`src/rtl/ladybird_axi_line_fill.sv`:
```
// Cache line refill engine: one AXI read burst per request, assembled into a full line.
// Define LADYBIRD_AXI_FILL_CRITICAL_WORD_EN for critical-word-first wrapping bursts.
module ladybird_axi_line_fill #(
   parameter int unsigned AXI_DATA_W = 32,
   parameter int unsigned LINE_W     = 128,
   parameter int unsigned ADDR_W     = 32
) (
   input  logic                  clk,
   input  logic                  reset,
   input  logic                  req_valid,
   output logic                  req_ready,
   input  logic [ADDR_W-1:0]     req_addr,
   output logic                  line_valid,
   input  logic                  line_ready,
   output logic [LINE_W-1:0]     line_data,
   output logic                  line_error,
   output logic                  axi_arvalid,
   input  logic                  axi_arready,
   output logic [ADDR_W-1:0]     axi_araddr,
   output logic [7:0]            axi_arlen,
   output logic [2:0]            axi_arsize,
   output logic [1:0]            axi_arburst,
   output logic [2:0]            axi_arprot,
   input  logic                  axi_rvalid,
   output logic                  axi_rready,
   input  logic [AXI_DATA_W-1:0] axi_rdata,
   input  logic [1:0]            axi_rresp,
   input  logic                  axi_rlast
);

   localparam int unsigned BEATS      = LINE_W / AXI_DATA_W;
   localparam int unsigned IDX_W      = $clog2(BEATS);
   localparam int unsigned WORD_BYTES = AXI_DATA_W / 8;
   localparam int unsigned LINE_BYTES = LINE_W / 8;
   localparam logic [7:0]  AR_LEN     = 8'(BEATS - 1);
   localparam logic [2:0]  AR_SIZE    = 3'($clog2(WORD_BYTES));
   localparam logic [IDX_W-1:0] LAST_BEAT = IDX_W'(BEATS - 1);
   localparam logic [ADDR_W-1:0] LINE_MASK = ~ADDR_W'(LINE_BYTES - 1);
`ifdef LADYBIRD_AXI_FILL_CRITICAL_WORD_EN
   localparam logic [ADDR_W-1:0] WORD_MASK = ~ADDR_W'(WORD_BYTES - 1);
   localparam int unsigned WORD_OFF = $clog2(WORD_BYTES);
   localparam int unsigned LINE_OFF = $clog2(LINE_BYTES);
`endif

   typedef enum logic [1:0] {IDLE, ADDR, DATA, DONE} state_t;

   state_t                             state_q;
   logic                               req_ready_q;
   logic                               arvalid_q;
   logic [ADDR_W-1:0]                  araddr_q;
   logic [7:0]                         arlen_q;
   logic [2:0]                         arsize_q;
   logic [1:0]                         arburst_q;
   logic                               rready_q;
   logic                               line_valid_q;
   logic                               err_q;
   logic [IDX_W-1:0]                   beat_cnt_q;
   logic [IDX_W-1:0]                   start_idx_q;
   logic [BEATS-1:0][AXI_DATA_W-1:0]   line_q;

   logic [ADDR_W-1:0] araddr_d;
   logic [1:0]        arburst_d;
   logic [IDX_W-1:0]  start_idx_d;
   logic [IDX_W-1:0]  slot_c;
   logic              last_beat_c;
   logic              beat_err_c;

   // Request-dependent burst shape: line-aligned INCR, or word-aligned WRAP from the critical word.
   always_comb begin
      araddr_d    = '0;
      arburst_d   = 2'b01;
      start_idx_d = '0;
`ifdef LADYBIRD_AXI_FILL_CRITICAL_WORD_EN
      araddr_d    = req_addr & WORD_MASK;
      arburst_d   = 2'b10;
      start_idx_d = req_addr[LINE_OFF-1:WORD_OFF];
`else
      araddr_d    = req_addr & LINE_MASK;
`endif
   end

   // Beat placement and per-beat protocol error detection.
   always_comb begin
      slot_c      = start_idx_q + beat_cnt_q;
      last_beat_c = (beat_cnt_q == LAST_BEAT);
      beat_err_c  = (axi_rresp != 2'b00) || (axi_rlast != last_beat_c);
   end

   always_ff @(posedge clk) begin
      if (reset) begin
         state_q      <= IDLE;
         req_ready_q  <= 1'b1;
         arvalid_q    <= 1'b0;
         araddr_q     <= '0;
         arlen_q      <= '0;
         arsize_q     <= '0;
         arburst_q    <= '0;
         rready_q     <= 1'b0;
         line_valid_q <= 1'b0;
         err_q        <= 1'b0;
         beat_cnt_q   <= '0;
         start_idx_q  <= '0;
         line_q       <= '0;
      end else begin
         case (state_q)
            IDLE: begin
               if (req_valid) begin
                  state_q     <= ADDR;
                  req_ready_q <= 1'b0;
                  arvalid_q   <= 1'b1;
                  araddr_q    <= araddr_d;
                  arlen_q     <= AR_LEN;
                  arsize_q    <= AR_SIZE;
                  arburst_q   <= arburst_d;
                  start_idx_q <= start_idx_d;
                  beat_cnt_q  <= '0;
                  err_q       <= 1'b0;
                  line_q      <= '0;
               end
            end
            ADDR: begin
               if (axi_arready) begin
                  state_q   <= DATA;
                  arvalid_q <= 1'b0;
                  araddr_q  <= '0;
                  arlen_q   <= '0;
                  arsize_q  <= '0;
                  arburst_q <= '0;
                  rready_q  <= 1'b1;
               end
            end
            DATA: begin
               // Termination is by beat count; rlast only feeds the error flag.
               if (axi_rvalid && rready_q) begin
                  line_q[slot_c] <= axi_rdata;
                  beat_cnt_q     <= beat_cnt_q + IDX_W'(1);
                  if (beat_err_c) begin
                     err_q <= 1'b1;
                  end
                  if (last_beat_c) begin
                     state_q      <= DONE;
                     rready_q     <= 1'b0;
                     line_valid_q <= 1'b1;
                  end
               end
            end
            DONE: begin
               if (line_ready) begin
                  state_q      <= IDLE;
                  line_valid_q <= 1'b0;
                  req_ready_q  <= 1'b1;
                  err_q        <= 1'b0;
                  line_q       <= '0;
               end
            end
            default: begin
               state_q <= IDLE;
            end
         endcase
      end
   end

   assign req_ready   = req_ready_q;
   assign axi_arvalid = arvalid_q;
   assign axi_araddr  = araddr_q;
   assign axi_arlen   = arlen_q;
   assign axi_arsize  = arsize_q;
   assign axi_arburst = arburst_q;
   assign axi_arprot  = 3'b000;
   assign axi_rready  = rready_q;
   assign line_valid  = line_valid_q;
   assign line_data   = line_q;
   assign line_error  = err_q;

endmodule

```
`config.mk`:
```
export PLATFORM = ihp-sg13g2
export DESIGN_NAME = ladybird_axi_line_fill
export DESIGN_NICKNAME = d
export VERILOG_FILES = /design/src/rtl/ladybird_axi_line_fill.sv
export SDC_FILE = /design/constraint.sdc
export NUM_CORES = 1
export LEC_CHECK = 0
export BUFFER_PORTS_ARGS = -buffer_cell sg13g2_buf_2
export CAP_MARGIN = 20
export CORE_ASPECT_RATIO = 0.7
export CORE_UTILIZATION = 40
export CTS_CLUSTER_DIAMETER = 120
export DETAILED_ROUTE_END_ITERATION = 10
export PLACE_DENSITY = 0.65
export SYNTH_ARGS = -nofsm -noshare
export SYNTH_HDL_FRONTEND = slang
export SYNTH_SLANG_ARGS = --single-unit
export TNS_END_PERCENT = 10
```
`constraint.sdc`:
```
create_clock -name clk -period 2.6 [get_ports clk]
set_clock_uncertainty 0.2 [all_clocks]
set_input_delay 0.39 -clock clk [delete_from_list [all_inputs] [get_ports clk]]
set_output_delay 0.39 -clock clk [all_outputs]
set_load 0.01 [all_outputs]
```
`ihp-sg13g2_excerpts/config.mk`:
```
# Some lines of ihp-sg13g2/config.mk
# The design's config.mk overrides what is set with ?=.
export DONT_USE_CELLS += \
sg13g2_lgcp_1 \
sg13g2_sighold \
sg13g2_slgcp_1 \
sg13g2_dfrbp_2
export CORE_MARGIN ?= 17.5
export PLACE_DENSITY ?= 0.65
export MIN_ROUTING_LAYER    ?= Metal2
export MAX_ROUTING_LAYER    ?= Metal5
```
`ihp-sg13g2_excerpts/tech.lef`:
```
# Some lines of ihp-sg13g2/lef/sg13g2_tech.lef
LAYER Metal1
  TYPE ROUTING ;
  DIRECTION HORIZONTAL ;
  PITCH 0.42 ;
  WIDTH 0.16 ;
END Metal1
LAYER Metal2
  TYPE ROUTING ;
  DIRECTION VERTICAL ;
  PITCH 0.48 ;
  WIDTH 0.20 ;
END Metal2
LAYER Metal3
  TYPE ROUTING ;
  DIRECTION HORIZONTAL ;
  PITCH 0.42 ;
  WIDTH 0.20 ;
END Metal3
LAYER Metal4
  TYPE ROUTING ;
  DIRECTION VERTICAL ;
  PITCH 0.48 ;
  WIDTH 0.20 ;
END Metal4
LAYER Metal5
  TYPE ROUTING ;
  DIRECTION HORIZONTAL ;
  PITCH 0.42 ;
  WIDTH 0.20 ;
END Metal5
# Some lines of ihp-sg13g2/lef/sg13g2_stdcell.lef
SITE CoreSite
  CLASS CORE ;
  SIZE 0.48 BY 3.78 ;
END CoreSite
```
`ihp-sg13g2_excerpts/setRC.tcl`:
```
# Some lines of ihp-sg13g2/setRC.tcl
# kohm/um and pF/um, for estimates until the routed wires are extracted.
set_layer_rc -layer Metal2 -resistance 2.53519E-03 -capacitance 1.69121E-04
set_layer_rc -layer Metal3 -resistance 1.54329E-03 -capacitance 1.82832E-04
set_layer_rc -layer Metal4 -resistance 6.31424E-04 -capacitance 1.66454E-04
set_layer_rc -layer Metal5 -resistance 6.84051E-04 -capacitance 8.57431E-05
set_wire_rc -signal -resistance 2.07259E-03 -capacitance 1.73072E-04
set_wire_rc -clock -resistance 2.48603E-03 -capacitance 1.44812E-04
```
`ihp-sg13g2_excerpts/cells.lib`:
```
/* Parts of the Liberty data used for synthesis and timing (excerpt, values as in the source).
   Cells: for some kinds of gate, the type with the most total area after synthesis (run 1). It also
   covers part of the worst setup path after layout (run 1). Some of that path's arcs have their
   delay table, with only the index points near the path's slews and loads. Other cells, attributes
   and tables are omitted. */
/* ihp-sg13g2/lib/sg13g2_stdcell_typ_1p20V_25C.lib */
library (sg13g2_stdcell_typ_1p20V_25C) {
  delay_model : table_lookup;
  capacitive_load_unit (1,pf);
  leakage_power_unit : "1pW";
  time_unit : "1ns";
  voltage_unit : "1V";
  input_threshold_pct_fall : 50;
  input_threshold_pct_rise : 50;
  nom_temperature : 25;
  nom_voltage : 1.2;
  output_threshold_pct_fall : 50;
  output_threshold_pct_rise : 50;
  slew_lower_threshold_pct_fall : 20;
  slew_lower_threshold_pct_rise : 20;
  slew_upper_threshold_pct_fall : 80;
  slew_upper_threshold_pct_rise : 80;
  operating_conditions (sg13g2_stdcell_typ_1p20V_25C) {
    process : 1;
    temperature : 25;
    voltage : 1.2;
  }
  lu_table_template (TIMING_DELAY_7x7ds1) {
    variable_1 : input_net_transition;
    variable_2 : total_output_net_capacitance;
  }
  cell (sg13g2_a21oi_1) {
    area : 9.072;
    cell_leakage_power : 114.477;
    pin (Y) {
      direction : "output";
      function : "!((A1*A2)+B1)";
      timing () {
        related_pin : "A2";
        timing_sense : negative_unate;
        timing_type : combinational;
        cell_fall (TIMING_DELAY_7x7ds1) {
          index_1 ("0.0186, 0.0966, 0.174");
          index_2 ("0.001, 0.0234, 0.039");
          values ( \
            "0.0437264, 0.138243, 0.202253", \
            "0.0725252, 0.175583, 0.240124", \
            "0.0914559, 0.207923, 0.275062" \
          );
        }
      }
    }
    pin (A1) {
      direction : "input";
      capacitance : 0.00301392;
    }
    pin (A2) {
      direction : "input";
      capacitance : 0.00304949;
    }
    pin (B1) {
      direction : "input";
      capacitance : 0.00287829;
    }
  }
  cell (sg13g2_buf_1) {
    area : 7.2576;
    pin (X) {
      direction : "output";
      function : "A";
      timing () {
        related_pin : "A";
        timing_sense : positive_unate;
        timing_type : combinational;
        cell_rise (TIMING_DELAY_7x7ds1) {
          index_1 ("0.0186, 0.0966");
          index_2 ("0.0234, 0.039");
          values ( \
            "0.115315, 0.158891", \
            "0.149228, 0.192875" \
          );
        }
        cell_fall (TIMING_DELAY_7x7ds1) {
          index_1 ("0.0966, 0.174, 0.3294, 0.6408, 1.263");
          index_2 ("0.0234, 0.039, 0.0648");
          values ( \
            "0.142136, 0.177085, 0.234525", \
            "0.163464, 0.198522, 0.256115", \
            "0.194589, 0.229552, 0.287209", \
            "0.237272, 0.27227, 0.32979", \
            "0.292907, 0.329177, 0.387075" \
          );
        }
      }
    }
    pin (A) {
      direction : "input";
      capacitance : 0.00226339;
    }
  }
  cell (sg13g2_dfrbpq_1) {
    area : 48.9888;
    cell_leakage_power : 510.516;
    pin (Q) {
      direction : "output";
      function : "IQ";
      timing () {
        related_pin : "CLK";
        timing_sense : non_unate;
        timing_type : rising_edge;
        cell_rise (TIMING_DELAY_7x7ds1) {
          index_1 ("0.0186, 0.0966");
          index_2 ("0.001, 0.0234");
          values ( \
            "0.156312, 0.221556", \
            "0.193883, 0.259702" \
          );
        }
      }
    }
    pin (CLK) {
      direction : "input";
      capacitance : 0.00276968;
    }
    pin (D) {
      direction : "input";
      capacitance : 0.00141962;
    }
    pin (RESET_B) {
      direction : "input";
      capacitance : 0.00508666;
    }
    ff (IQ,IQN) {
      clear : "RESET_B'";
      clocked_on : "CLK";
      next_state : "D";
    }
  }
  cell (sg13g2_nand3_1) {
    area : 9.072;
    cell_leakage_power : 87.1848;
    pin (Y) {
      direction : "output";
      function : "!(A*B*C)";
      timing () {
        related_pin : "B";
        timing_sense : negative_unate;
        timing_type : combinational;
        cell_rise (TIMING_DELAY_7x7ds1) {
          index_1 ("0.0966, 0.174, 0.3294");
          index_2 ("0.001, 0.0234, 0.039");
          values ( \
            "0.057047, 0.136423, 0.18092", \
            "0.0721303, 0.171405, 0.220565", \
            "0.0919035, 0.226326, 0.287454" \
          );
        }
      }
    }
    pin (A) {
      direction : "input";
      capacitance : 0.00287977;
    }
    pin (B) {
      direction : "input";
      capacitance : 0.00300949;
    }
    pin (C) {
      direction : "input";
      capacitance : 0.00297917;
    }
  }
  cell (sg13g2_nand4_1) {
    area : 10.8864;
    pin (Y) {
      direction : "output";
      function : "!(A*B*C*D)";
      timing () {
        related_pin : "C";
        timing_sense : negative_unate;
        timing_type : combinational;
        cell_fall (TIMING_DELAY_7x7ds1) {
          index_1 ("0.0186, 0.0966, 0.174");
          index_2 ("0.0234, 0.039, 0.0648");
          values ( \
            "0.257114, 0.379621, 0.581898", \
            "0.287102, 0.410026, 0.612881", \
            "0.31317, 0.436788, 0.639716" \
          );
        }
      }
    }
    pin (A) {
      direction : "input";
      capacitance : 0.00287103;
    }
    pin (B) {
      direction : "input";
      capacitance : 0.00301034;
    }
    pin (C) {
      direction : "input";
      capacitance : 0.00302907;
    }
    pin (D) {
      direction : "input";
      capacitance : 0.00299934;
    }
  }
  cell (sg13g2_nor2b_2) {
    area : 12.7008;
    pin (Y) {
      direction : "output";
      function : "!(A+!B_N)";
      timing () {
        related_pin : "B_N";
        timing_sense : positive_unate;
        timing_type : combinational;
        cell_rise (TIMING_DELAY_7x7ds1) {
          index_1 ("0.0186, 0.0966, 0.174, 0.3294");
          index_2 ("0.001, 0.0468, 0.078");
          values ( \
            "0.0785573, 0.213982, 0.30378", \
            "0.116584, 0.252127, 0.34221", \
            "0.14183, 0.278166, 0.368214", \
            "0.178896, 0.316831, 0.406917" \
          );
        }
      }
    }
    pin (A) {
      direction : "input";
      capacitance : 0.00567165;
    }
    pin (B_N) {
      direction : "input";
      capacitance : 0.00268047;
    }
  }
}
```
The excerpt's cells in the synthesized netlist (run 1)
- instances and area (cell ; number ; area (sq um)):
    dfrbpq_1 ; 165 ; 8083.2
    nand3_1 ; 130 ; 1179.4
    a21oi_1 ; 106 ; 961.6
    buf_1 ; 39 ; 283.0
    nand4_1 ; 2 ; 21.8
    nor2b_2 ; 1 ; 12.7
    other types (24) ; 321 ; 3252.0
    total ; 764 ; 13793.7

Slew, load and delay along the final worst setup path (run 1)
With extracted wires. A load is pins plus wire; the timer also models wire resistance, so a delay can differ from the table's value at that load.
- path type: register to register
- clock arrival at the launching flip-flop: 0.3649 ns
- arcs (cell ; arc ; transitions ; wire delay to the input (ns) ; input slew (ns) ; fanout ; load (pF) ; cell delay (ns) ; output arrival (ns)):
    dfrbpq_1 ; CLK -> Q ; rise -> rise ; 0.0000 ; 0.0250 ; 6 ; 0.0219 ; 0.2202 ; 0.5851
    buf_1 ; A -> X ; rise -> rise ; 0.0002 ; 0.0960 ; 8 ; 0.0368 ; 0.1861 ; 0.7714
    nor2b_2 ; B_N -> Y ; rise -> rise ; 0.0001 ; 0.1553 ; 5 ; 0.0244 ; 0.2051 ; 0.9766
    nand4_1 ; C -> Y ; rise -> fall ; 0.0004 ; 0.1230 ; 5 ; 0.0373 ; 0.4056 ; 1.3826
    buf_1 ; A -> X ; fall -> fall ; 0.0002 ; 0.4283 ; 8 ; 0.0439 ; 0.2536 ; 1.6364
    buf_1 ; A -> X ; fall -> fall ; 0.0010 ; 0.1435 ; 8 ; 0.0455 ; 0.2039 ; 1.8413
    nand3_1 ; B -> Y ; fall -> rise ; 0.0010 ; 0.1461 ; 1 ; 0.0041 ; 0.0793 ; 1.9216
    a21oi_1 ; A2 -> Y ; rise -> fall ; 0.0000 ; 0.0572 ; 1 ; 0.0043 ; 0.0724 ; 1.9940
- arrival time: 1.9941 ns
- required time: 2.6398 ns
- setup slack: 0.6458 ns

==> results_dict.tcl, run 1 <==
set metrics [dict create \
    drv_cap 0 \
    drive_gt1_share_pct 30.1 \
    htreeDepth 5 \
    synthMuxAreaShare_pct 0.132 \
    row_count 40 \
    io_pins 254 \
    cts_resized 0 \
    r2r_slack_ps 650 \
    drt_pass1_iterations 4 \
    worstPathRequired_ps 2640 \
    die-area_sq_um 48900 \
    outcome "finished, violations left" \
    start_util_pct 41.2 \
    timing.fmax_ghz 0.512 \
    placed_area_sq_um 17000 \
    tns_ps 0 \
    wl_metal2_um 18800 \
    grt_max_degree 17 \
    synth_compound_area_share_pct 13.1 \
    cts_root_buf "buf_8" \
    cts_buffers 49 \
    portBuffers 233 \
    hold_class "in -> reg" \
    dp_hpwl_um 27200 \
    grt_pass1_wl_um 52100 \
    cp.arrival_ps 1990 \
    avgSynthCellArea_sq_um 18.1 \
    hold_viol_final 0 \
    ys_seq_area_share_pct 58.6 \
    wl_metal4_um 542 \
    drc 0 \
    gp_congestion 0.540 \
    cp_slowest_cell "nand4_1" \
    synth_warnings 1 \
    metal3_length_um 15800 \
    clk_latency_ps 370 \
    dp_cells 1180 \
    p_leak_uw 1.01 \
    diodes 0 \
    ys_seq_elements 165 \
    fillers 1848 \
    worst_slew_pin_slew_ps 562 \
    violations "fanout limit" \
    min_period_ps 1950 \
    power_density_nw_per_um2 343 \
    setup_viol 0 \
    synth-simple-area-share_pct 20.8 \
    ys_types 30 \
    netlist_area_sq_um 13800 \
    stdcell_area_sq_um 19100 \
    cts_max_path_buffers 3 \
    layout.nets 1341 \
    path_cells "buf_1, nor2b_2, nand4_1, buf_1, buf_1, nand3_1, a21oi_1" \
    slowest_delay_ps 410 \
    overflow 0 \
    drtAntennaViolNets 0 \
    clk_pin_slew_ps 30 \
    rsz0062_at_grt "no" \
    drv_fanout 1 \
    die_y_um 190 \
    grt_pass1_vias 7062 \
    cp-start-kind "flop" \
    end_kind "flop" \
    cts_sinks 165 \
    dominantRegCellSynth "dfrbpq_1" \
    tapCellCount 0 \
    syn_inst 764 \
    cp_max_fo 8 \
    drtIter0Drc 350 \
    coreArea_sq_um 33500 \
    slew_violations 0 \
    wl_um 35200 \
    area_growth_syn_to_layout_pct 38.7 \
    synth_comb_area_leader "simple AND/OR/NAND/NOR gates" \
    cp_common_cell "buf_1" \
    finalNonFillerCells 1271 \
    routed_via_density 5.26 \
    grt_util_all_layers_pct 9.33 \
    critPathKind "reg -> reg" \
    wl_per_cell_um 27.7 \
    synthXorXnorAreaFrac_pct 0.105 \
    num_vias 6687 \
    max_slew_margin_pct 77.6 \
    antenna_found_initial 0 \
    fp.dieW_um 257 \
    cts_tree "built" \
    finalCritPeriodShare_pct 75.2 \
    ir_worst_vdd_uv 7980 \
]
[what timing repair did]
item / in CTS / in global routing
hold buffers: 33 / 4
setup buffers: 0 / 0
endpoints found under the hold margin: 34 / 4
[worst paths after layout]
| kind | startpoint | cells after the start | end |
|---|---|---|---|
| worst max-delay path | state_q[1] | 7 | line_data[55] |
| worst min register to register | line_valid | 2 | line_valid |
| worst max register to register | state_q[1] | 7 | line_data[55] |
| worst min-delay path | axi_rdata[0] | 3 | line_data[32] |
[kinds of logic after synthesis]
logic type,count (synthesis)
DFF,165
AOI/OAI and AO/OA,175
other,2
muxes,1
and+or+nand+nor,321
buffers and inverters,99
xor gates and xnor gates,1
[state kept, by name (all words and copies together), names as in the netlist]
register and count:
state_q 2, axi_arlen 1, line_data 128, beat_cnt_q 2, line_valid 1, line_error 1, req_ready 1, axi_araddr 28
axi_rready 1
[power breakdown]
group,internal (uW),total (uW),switching (uW)
clock,1830,2670,845
combinational,139,377,238
sequential,3490,3510,19.0
total,5460,6560,1100
[critical path: cells and delay by family (launching register included)]
| family | cells | cell delay, ps |
|---|---|---|
| AND/OR/NAND/NOR | 3 | 700 |
| buffers and inverters | 3 | 640 |
| flip-flops | 1 | 220 |
| AO/OA/AOI/OAI | 1 | 70 |
[cell usage after synthesis, types with 3 or more instances]
master	count	area, sq um
o21ai_1	5	45.4
buf_8	9	212
inv_1	5	27.2
nand3_1	130	1180
a21oi_2	29	421
a22oi_1	32	347
buf_1	39	283
nor2b_1	5	45.4
dfrbpq_1	165	8080
a21o_1	3	38.1
nand2_1	75	544
buf_4	7	102
a21oi_1	106	962
nor3_1	3	27.2
buf_2	39	354
nor2_1	33	240
nand2_2	59	642
[metal layers]
layer	share of wire [%]	track usage, %	vias up
Metal4	1.5	0.0709	0
Metal3	45	15.7	88
Metal5	0	0	-
Metal2	53	22.1	3017
Metal1	-	-	3582
[cells in the final DEF (no fill, tap or decap), drive strengths merged, types with 3 or more instances in the layout]
cell type / synthesis / layout
nor3: 5 / 5
nor2b: 6 / 6
nand3: 130 / 130
a22oi: 32 / 32
a21o: 3 / 3
dlygate4sd3: 0 / 37
inv: 5 / 10
tielo: 1 / 16
nor2: 33 / 33
dfrbpq: 165 / 165
o21ai: 5 / 5
buf: 94 / 380
nand2: 134 / 134
tiehi: 1 / 165
a21oi: 135 / 135
[per-stage QoR]
stage / total power (uW) / util [%] / hold slack (ps) / worst slack (ps)
6_report: 6560 / 57.2 / 22.4 / 646
5_1_grt: 6760 / 57.2 / 0.0245 / 478
4_1_cts: 6580 / 57.0 / 0.122 / 619
3_5_place_dp: 3880 / 50.8 / 83.4 / 631
3_3_place_gp: 3870 / 50.8 / 81.0 / 651
2_1_floorplan: 3740 / - / 90.9 / 1170
[area by class of cell]
type                            instances  area (sq um)  area share [%]
Clock buffer                           49          1500            7.86
Clock inverter                          5          27.2           0.142
Inverter                                5          27.2           0.142
Multi-Input combinational cell        498          4720            24.7
Sequential cell                       165          8080            42.3
Tie cell                              181          1310            6.87
Timing Repair Buffer                  368          3450            18.1
Note: power is estimated with default switching activity, not from simulation.
==> run 2: changes to the inputs <==
Settings changed: PLACE_DENSITY 0.65 to 0.68.
Clock period 2.6 ns to 1.6 ns, I/O delays scaled along.
==> run 2 against run 1 <==
The run still ends with fanout limit unresolved. Register-to-register slack got worse by 530 ps. Cell count rose by 3.6%. Clock power rose by 63%. Sequential power increased by 63%. First-iteration DRC count down 16%. Clock-buffer cell count stayed put. Final area rose by 4.7%. Combinational power rose by 92%. Worst hold slack improved by 44 ps. Critical endpoint is now line_data[49].
==> results_dict.tcl, run 2 (synthesis gave the netlist of run 1 again) <==
set metrics [dict create \
    cts_buffers 49 \
    finalCritPeriodShare_pct 92.5 \
    fp.dieW_um 257 \
    diodes 0 \
    finalNonFillerCells 1317 \
    drive_gt1_share_pct 32.3 \
    power_density_nw_per_um2 538 \
    finalPower_uw 10800 \
    drv_fanout 1 \
    tapCellCount 0 \
    wl_metal4_um 752 \
    grt_pass1_wl_um 53900 \
    metal3_length_um 15800 \
    end_kind "flop" \
    startpoint "state_q[0]" \
    r2r_start "state_q[0]" \
    drt_pass1_iterations 4 \
    num_vias 6988 \
    gp_congestion 0.554 \
    p_leak_uw 0.978 \
    drtIter0Drc 295 \
    htreeDepth 5 \
    largest_reg_flops 128 \
    die-area_sq_um 48900 \
    grt_util_all_layers_pct 9.55 \
    drtAntennaViolNets 0 \
    start_util_pct 41.2 \
    r2r_end "line_data[49]" \
    overflow 0 \
    cts_setup_buffers 0 \
    routed_via_density 5.31 \
    area_growth_syn_to_layout_pct 45.2 \
    max_slew_margin_pct 89.4 \
    ir_worst_vdd_uv 7660 \
    row_count 40 \
    reg2regPathDepth 7 \
    cp.arrival_ps 1520 \
    worst_slew_pin_slew_ps 265 \
    antenna_found_initial 0 \
    cp-start-kind "flop" \
    hold_class "in -> reg" \
    dp_hpwl_um 27600 \
    wl_metal2_um 19300 \
    slew_violations 0 \
    timing.fmax_ghz 0.676 \
    coreArea_sq_um 33500 \
    die_y_um 190 \
    worstPathRequired_ps 1640 \
    wl_um 35800 \
    cts_max_path_buffers 3 \
    violations "fanout limit" \
    r2r_slack_ps 120 \
    drv_cap 0 \
    hold_viol_final 0 \
    drc 0 \
    cp_max_fo 8 \
    clk_latency_ps 370 \
    outcome "finished, violations left" \
    cts_root_buf "buf_8" \
    wl_per_cell_um 27.2 \
    io_pins 254 \
    final_cell_mix "261 x buf_2, 165 x dfrbpq_1, 165 x tiehi" \
    dp_cells 1197 \
    rsz0062_at_grt "no" \
    layout.nets 1387 \
    cts_sinks 165 \
    portBuffers 233 \
    grt_max_degree 17 \
    critPathKind "reg -> reg" \
    grt_pass1_vias 7522 \
    endpoint "line_data[49]" \
    final_util_pct 59.9 \
    clk_pin_slew_ps 30 \
    tns_ps 0 \
    cts_tree "built" \
    min_period_ps 1480 \
    setup_viol 0 \
    final_common_cell "buf_2" \
]
-- run 2: metal layers --
metal	part of all wire [%]	track usage, %
Metal2	54	23.2
Metal3	44	15.6
Metal4	2.1	0.115
Metal5	0	0
-- run 2: area by class of cell --
| cell class | count | area [sq um] |
|---|---|---|
| multi-input cells | 498 | 4720 |
| flip-flops and latches | 165 | 8080 |
| tie cells | 181 | 1310 |
| clock inverters | 5 | 27.2 |
| inverters | 5 | 27.2 |
| repair buffers | 414 | 4350 |
| fillers | 1751 | 13400 |
| clock buffers | 49 | 1500 |
-- run 2: how the worst min path moves through the flow --
stage | to | slack [ps] | startpoint | depth (start not counted)
2_1_floorplan | line_valid | 90 | line_valid | 2
3_3_place_gp | line_valid | 80 | line_valid | 2
3_5_place_dp | line_valid | 90 | line_valid | 2
4_1_cts | line_error | 50 | axi_rvalid | 5
5_1_grt | line_error | 90 | axi_rvalid | 5
6_report | line_error | 70 | axi_rvalid | 5
-- run 2: critical path, cell delays in order, from the launching register on --
cell,delay [ps]
dfrbpq_1,230
buf_1,130
nor2b_2,110
and4_1,260
buf_8,120
buf_2,140
nand2_1,80
a21oi_1,80
-- run 2: metrics by stage --
stage / setup WS, ps / hold WS (ps) / area, sq um
after floorplan: 324 / 90.9 / 15100
after global placement: 53.9 / 80.3 / 17400
after detailed placement: 17.5 / 87.4 / 17400
after CTS: 65.4 / 45.0 / 20000
after global routing: 22.4 / 94.9 / 20000
final: 120 / 66.8 / 20000
-- run 2: report_power, final --
part           switching (uW)  internal (uW)  total (uW)
clock network            1370           2970        4340
registers                32.7           5680        5710
logic                     400            323         723
total                    1800           8970       10800
-- run 2: repair_timing --
item	4_1_cts	5_1_grt
resized for setup	0	1
hold buffers	66	0
endpoints found under the hold margin	161	0
endpoints found under the setup margin	0	1
==> run 3: changes to the inputs <==
Settings changed: ABC_AREA set to 1.
==> run 3 against run 2 <==
The flow still finishes with violations (fanout limit). Via count up 3.7%. Synthesized cell count up 5.0%. Sequential power up 6.3%. Critical path type is now in -> reg. Maximum frequency down 4.3%. Wire length up 2.1%. First-iteration DRC count up 35%. Utilization up 0.53 points. Non-clock buffer count up 21. Highest routed layer is now Metal5. Final area up 1.1%. Cell count up 4.6%.
==> results_dict.tcl, run 3 <==
set metrics [dict create \
    cts_tree "built" \
    r2r_end "line_error" \
    ir_worst_vdd_uv 11300 \
    timing.fmax_ghz 0.647 \
    clk_pin_slew_ps 30 \
    area_growth_syn_to_layout_pct 46.7 \
    hold_path_depth 5 \
    yosys-top-cells-area "dfrbpq_1 59%, a21oi_1 8.9%, nand3_1 8.9%" \
    drtAntennaViolNets 0 \
    netlist_area_sq_um 13800 \
    hold_class "in -> reg" \
    drc 0 \
    drt_pass1_iterations 4 \
    seq_power_share_pct 44.1 \
    r2r_slack_ps 90 \
    fp.dieW_um 257 \
    critPathKind "in -> reg" \
    pwr-share-clk_pct 31.5 \
    drv_fanout 1 \
    die-area_sq_um 49000 \
    avgSynthCellArea_sq_um 17.2 \
    grt_util_all_layers_pct 9.72 \
    row_count 40 \
    fillers 1740 \
    crit_family "buffers and inverters" \
    final_common_cell "buf_2" \
    wl_per_cell_um 26.5 \
    antenna_found_initial 0 \
    grt_max_degree 17 \
    start_util_pct 41.2 \
    layout.nets 1448 \
    synth_common_cells "165 x dfrbpq_1, 142 x nand2_1, 135 x a21oi_1, 135 x nand3_1, 43 x buf_1" \
    cts_buffers 49 \
    num_vias 7249 \
    diodes 0 \
    cp_max_fo 8 \
    htreeDepth 5 \
    p_leak_uw 0.972 \
    cts_max_path_buffers 3 \
    ys_types 24 \
    cp_slowest_cell "dlygate4sd3_1" \
    worstPathRequired_ps 1650 \
    grt_pass1_vias 7540 \
    cts_root_buf "buf_8" \
    min_period_ps 1550 \
    hold_slack_ps 36.7 \
    whs_endpoint "line_valid" \
    die_y_um 190 \
    tapCellCount 0 \
    grt_pass1_wl_um 54500 \
    drive_gt1_share_pct 25.3 \
    drtIter0Drc 399 \
    drv_cap 0 \
    cp_common_cell "dlygate4sd3_1" \
    r2r_start "beat_cnt_q[1]" \
    end_kind "flop" \
    cp.arrival_ps 1600 \
    io_pins 254 \
    overflow 0 \
    syn_inst 802 \
    rsz0062_at_grt "yes" \
    switchingPower_uw 3390 \
    finalPower_uw 13800 \
    synth_top_cell_area_share_pct 58.6 \
    synth.most_common_cell "dfrbpq_1" \
    synth_warnings 1 \
    final_cell_mix "254 x buf_2, 165 x tiehi, 163 x dfrbpq_1" \
    slowest_delay_ps 370 \
    setup_viol 0 \
    finalCritPeriodShare_pct 96.6 \
    internal_power_uw 10400 \
    worst_slew_pin_slew_ps 295 \
    placed_area_sq_um 17500 \
    hold_viol_final 0 \
    critPathBufInv 5 \
    dp_hpwl_um 27900 \
    cts_sinks 165 \
    slew_violations 0 \
    routed_via_density 5.26 \
    ys_seq_elements 165 \
    dominantRegCellSynth "dfrbpq_1" \
    ys_seq_area_share_pct 58.6 \
    combPwrFrac_pct 24.4 \
    stdcell_area_sq_um 20200 \
    violations "fanout limit" \
    synth_top_area_cell "dfrbpq_1" \
    portBuffers 233 \
    reg2regPathDepth 8 \
    path_cells "dlygate4sd3_1, buf_2, nand2b_1, nand2_1, buf_4, buf_1, a22oi_1, nor2_1, dlygate4sd3_1" \
    max_slew_margin_pct 88.2 \
    outcome "finished, violations left" \
    largest_reg_flops 128 \
    min_from "line_ready" \
    clk_latency_ps 370 \
    switching_share_pct 24.7 \
    power_density_nw_per_um2 679 \
    wl_um 36600 \
    gp_congestion 0.528 \
    coreArea_sq_um 33500 \
    cp-start-kind "input port" \
]
==> run 3: cell types whose count changed after synthesis, sizes merged, moves of 3 or more <==
cell,previous run,this run
nor3,5,1
nor2,33,38
nor2b,6,35
a22oi,32,29
nand3,130,135
nand2,134,143
inv,5,15
==> run 3: power groups by stage <==
stage	combinational (uW)	sequential, uW	clock (uW)
finish	3350	6070	4330
global route	3650	6090	4590
CTS	3220	6060	4380
detailed placement	3060	6110	0
global placement	3040	6100	0
floorplan	2100	6120	0
==> run 3: logic make-up after synthesis <==
group	synth area share, %
other	0.105
DFF	58.6
buffers and inverters	8.48
and+or+nand+nor	21.2
AOI/OAI and AO/OA	11.7
==> run 3: worst max-delay path by stage <==
stage | startpoint | end | slack [ps] | cells past startpoint
2_1_floorplan | state_q[0] | line_data[37] | 360 | 11
3_3_place_gp | state_q[1] | line_data[27] | 20 | 7
3_5_place_dp | state_q[1] | line_data[87] | -20 | 7
4_1_cts | state_q[1] | line_data[44] | 10 | 10
5_1_grt | state_q[1] | line_data[44] | -9 | 12
6_report | req_valid | axi_araddr[9] | 50 | 9
==> run 3: cell type report <==
type                       count  area [sq um]  area share, %
clock buffer                  49          1500           7.43
clock inverter                 5          27.2          0.134
inverter                      15          90.7          0.448
multi-input combinational    528          4550           22.5
sequential                   165          8090           39.9
tie                          181          1310           6.49
timing repair buffer         435          4680           23.1
==> run 3: stage by stage <==
| stage | utilization (%) | setup slack (ps) | std cells | TNS [ps] |
|---|---|---|---|---|
| 5_1_grt | 60.4 | -8.56 | 1378 | -14.9 |
| 4_1_cts | 60.1 | 14.1 | 1369 | 0 |
| 3_3_place_gp | 52.1 | 19.9 | 1245 | 0 |
| 6_report | 60.4 | 54.4 | 1378 | 0 |
| 2_1_floorplan | - | 358 | 981 | 0 |
| 3_5_place_dp | 52.1 | -24.5 | 1245 | -86.2 |
==> run 3: layer usage <==
layer	part of all wire, %	wire length (um)	vias to the layer above	global-route usage, %
Metal4	2.5	914	4	0.212
Metal1	-	-	3803	-
Metal3	44	15900	160	15.7
Metal2	54	19700	3282	23.8
Metal5	0.036	13	-	0
==> run 3: worst register-to-register path: stages, from the launching register on <==
cell	delay (ps)
dfrbpq_1	240
nand2_2	120
inv_1	90
buf_4	140
nand2b_1	60
nand3_1	40
a21oi_1	60
dlygate4sd3_1	390
nor2b_1	50
==> run 3: what timing repair did <==
action                     4_1_cts  5_1_grt
hold buffers                    70        0
setup buffers                    0       10
gates cloned                     0        0
pin swaps                        2        2
resized for setup                3        6
hold endpoints to repair       157        0
setup endpoints to repair       23      110
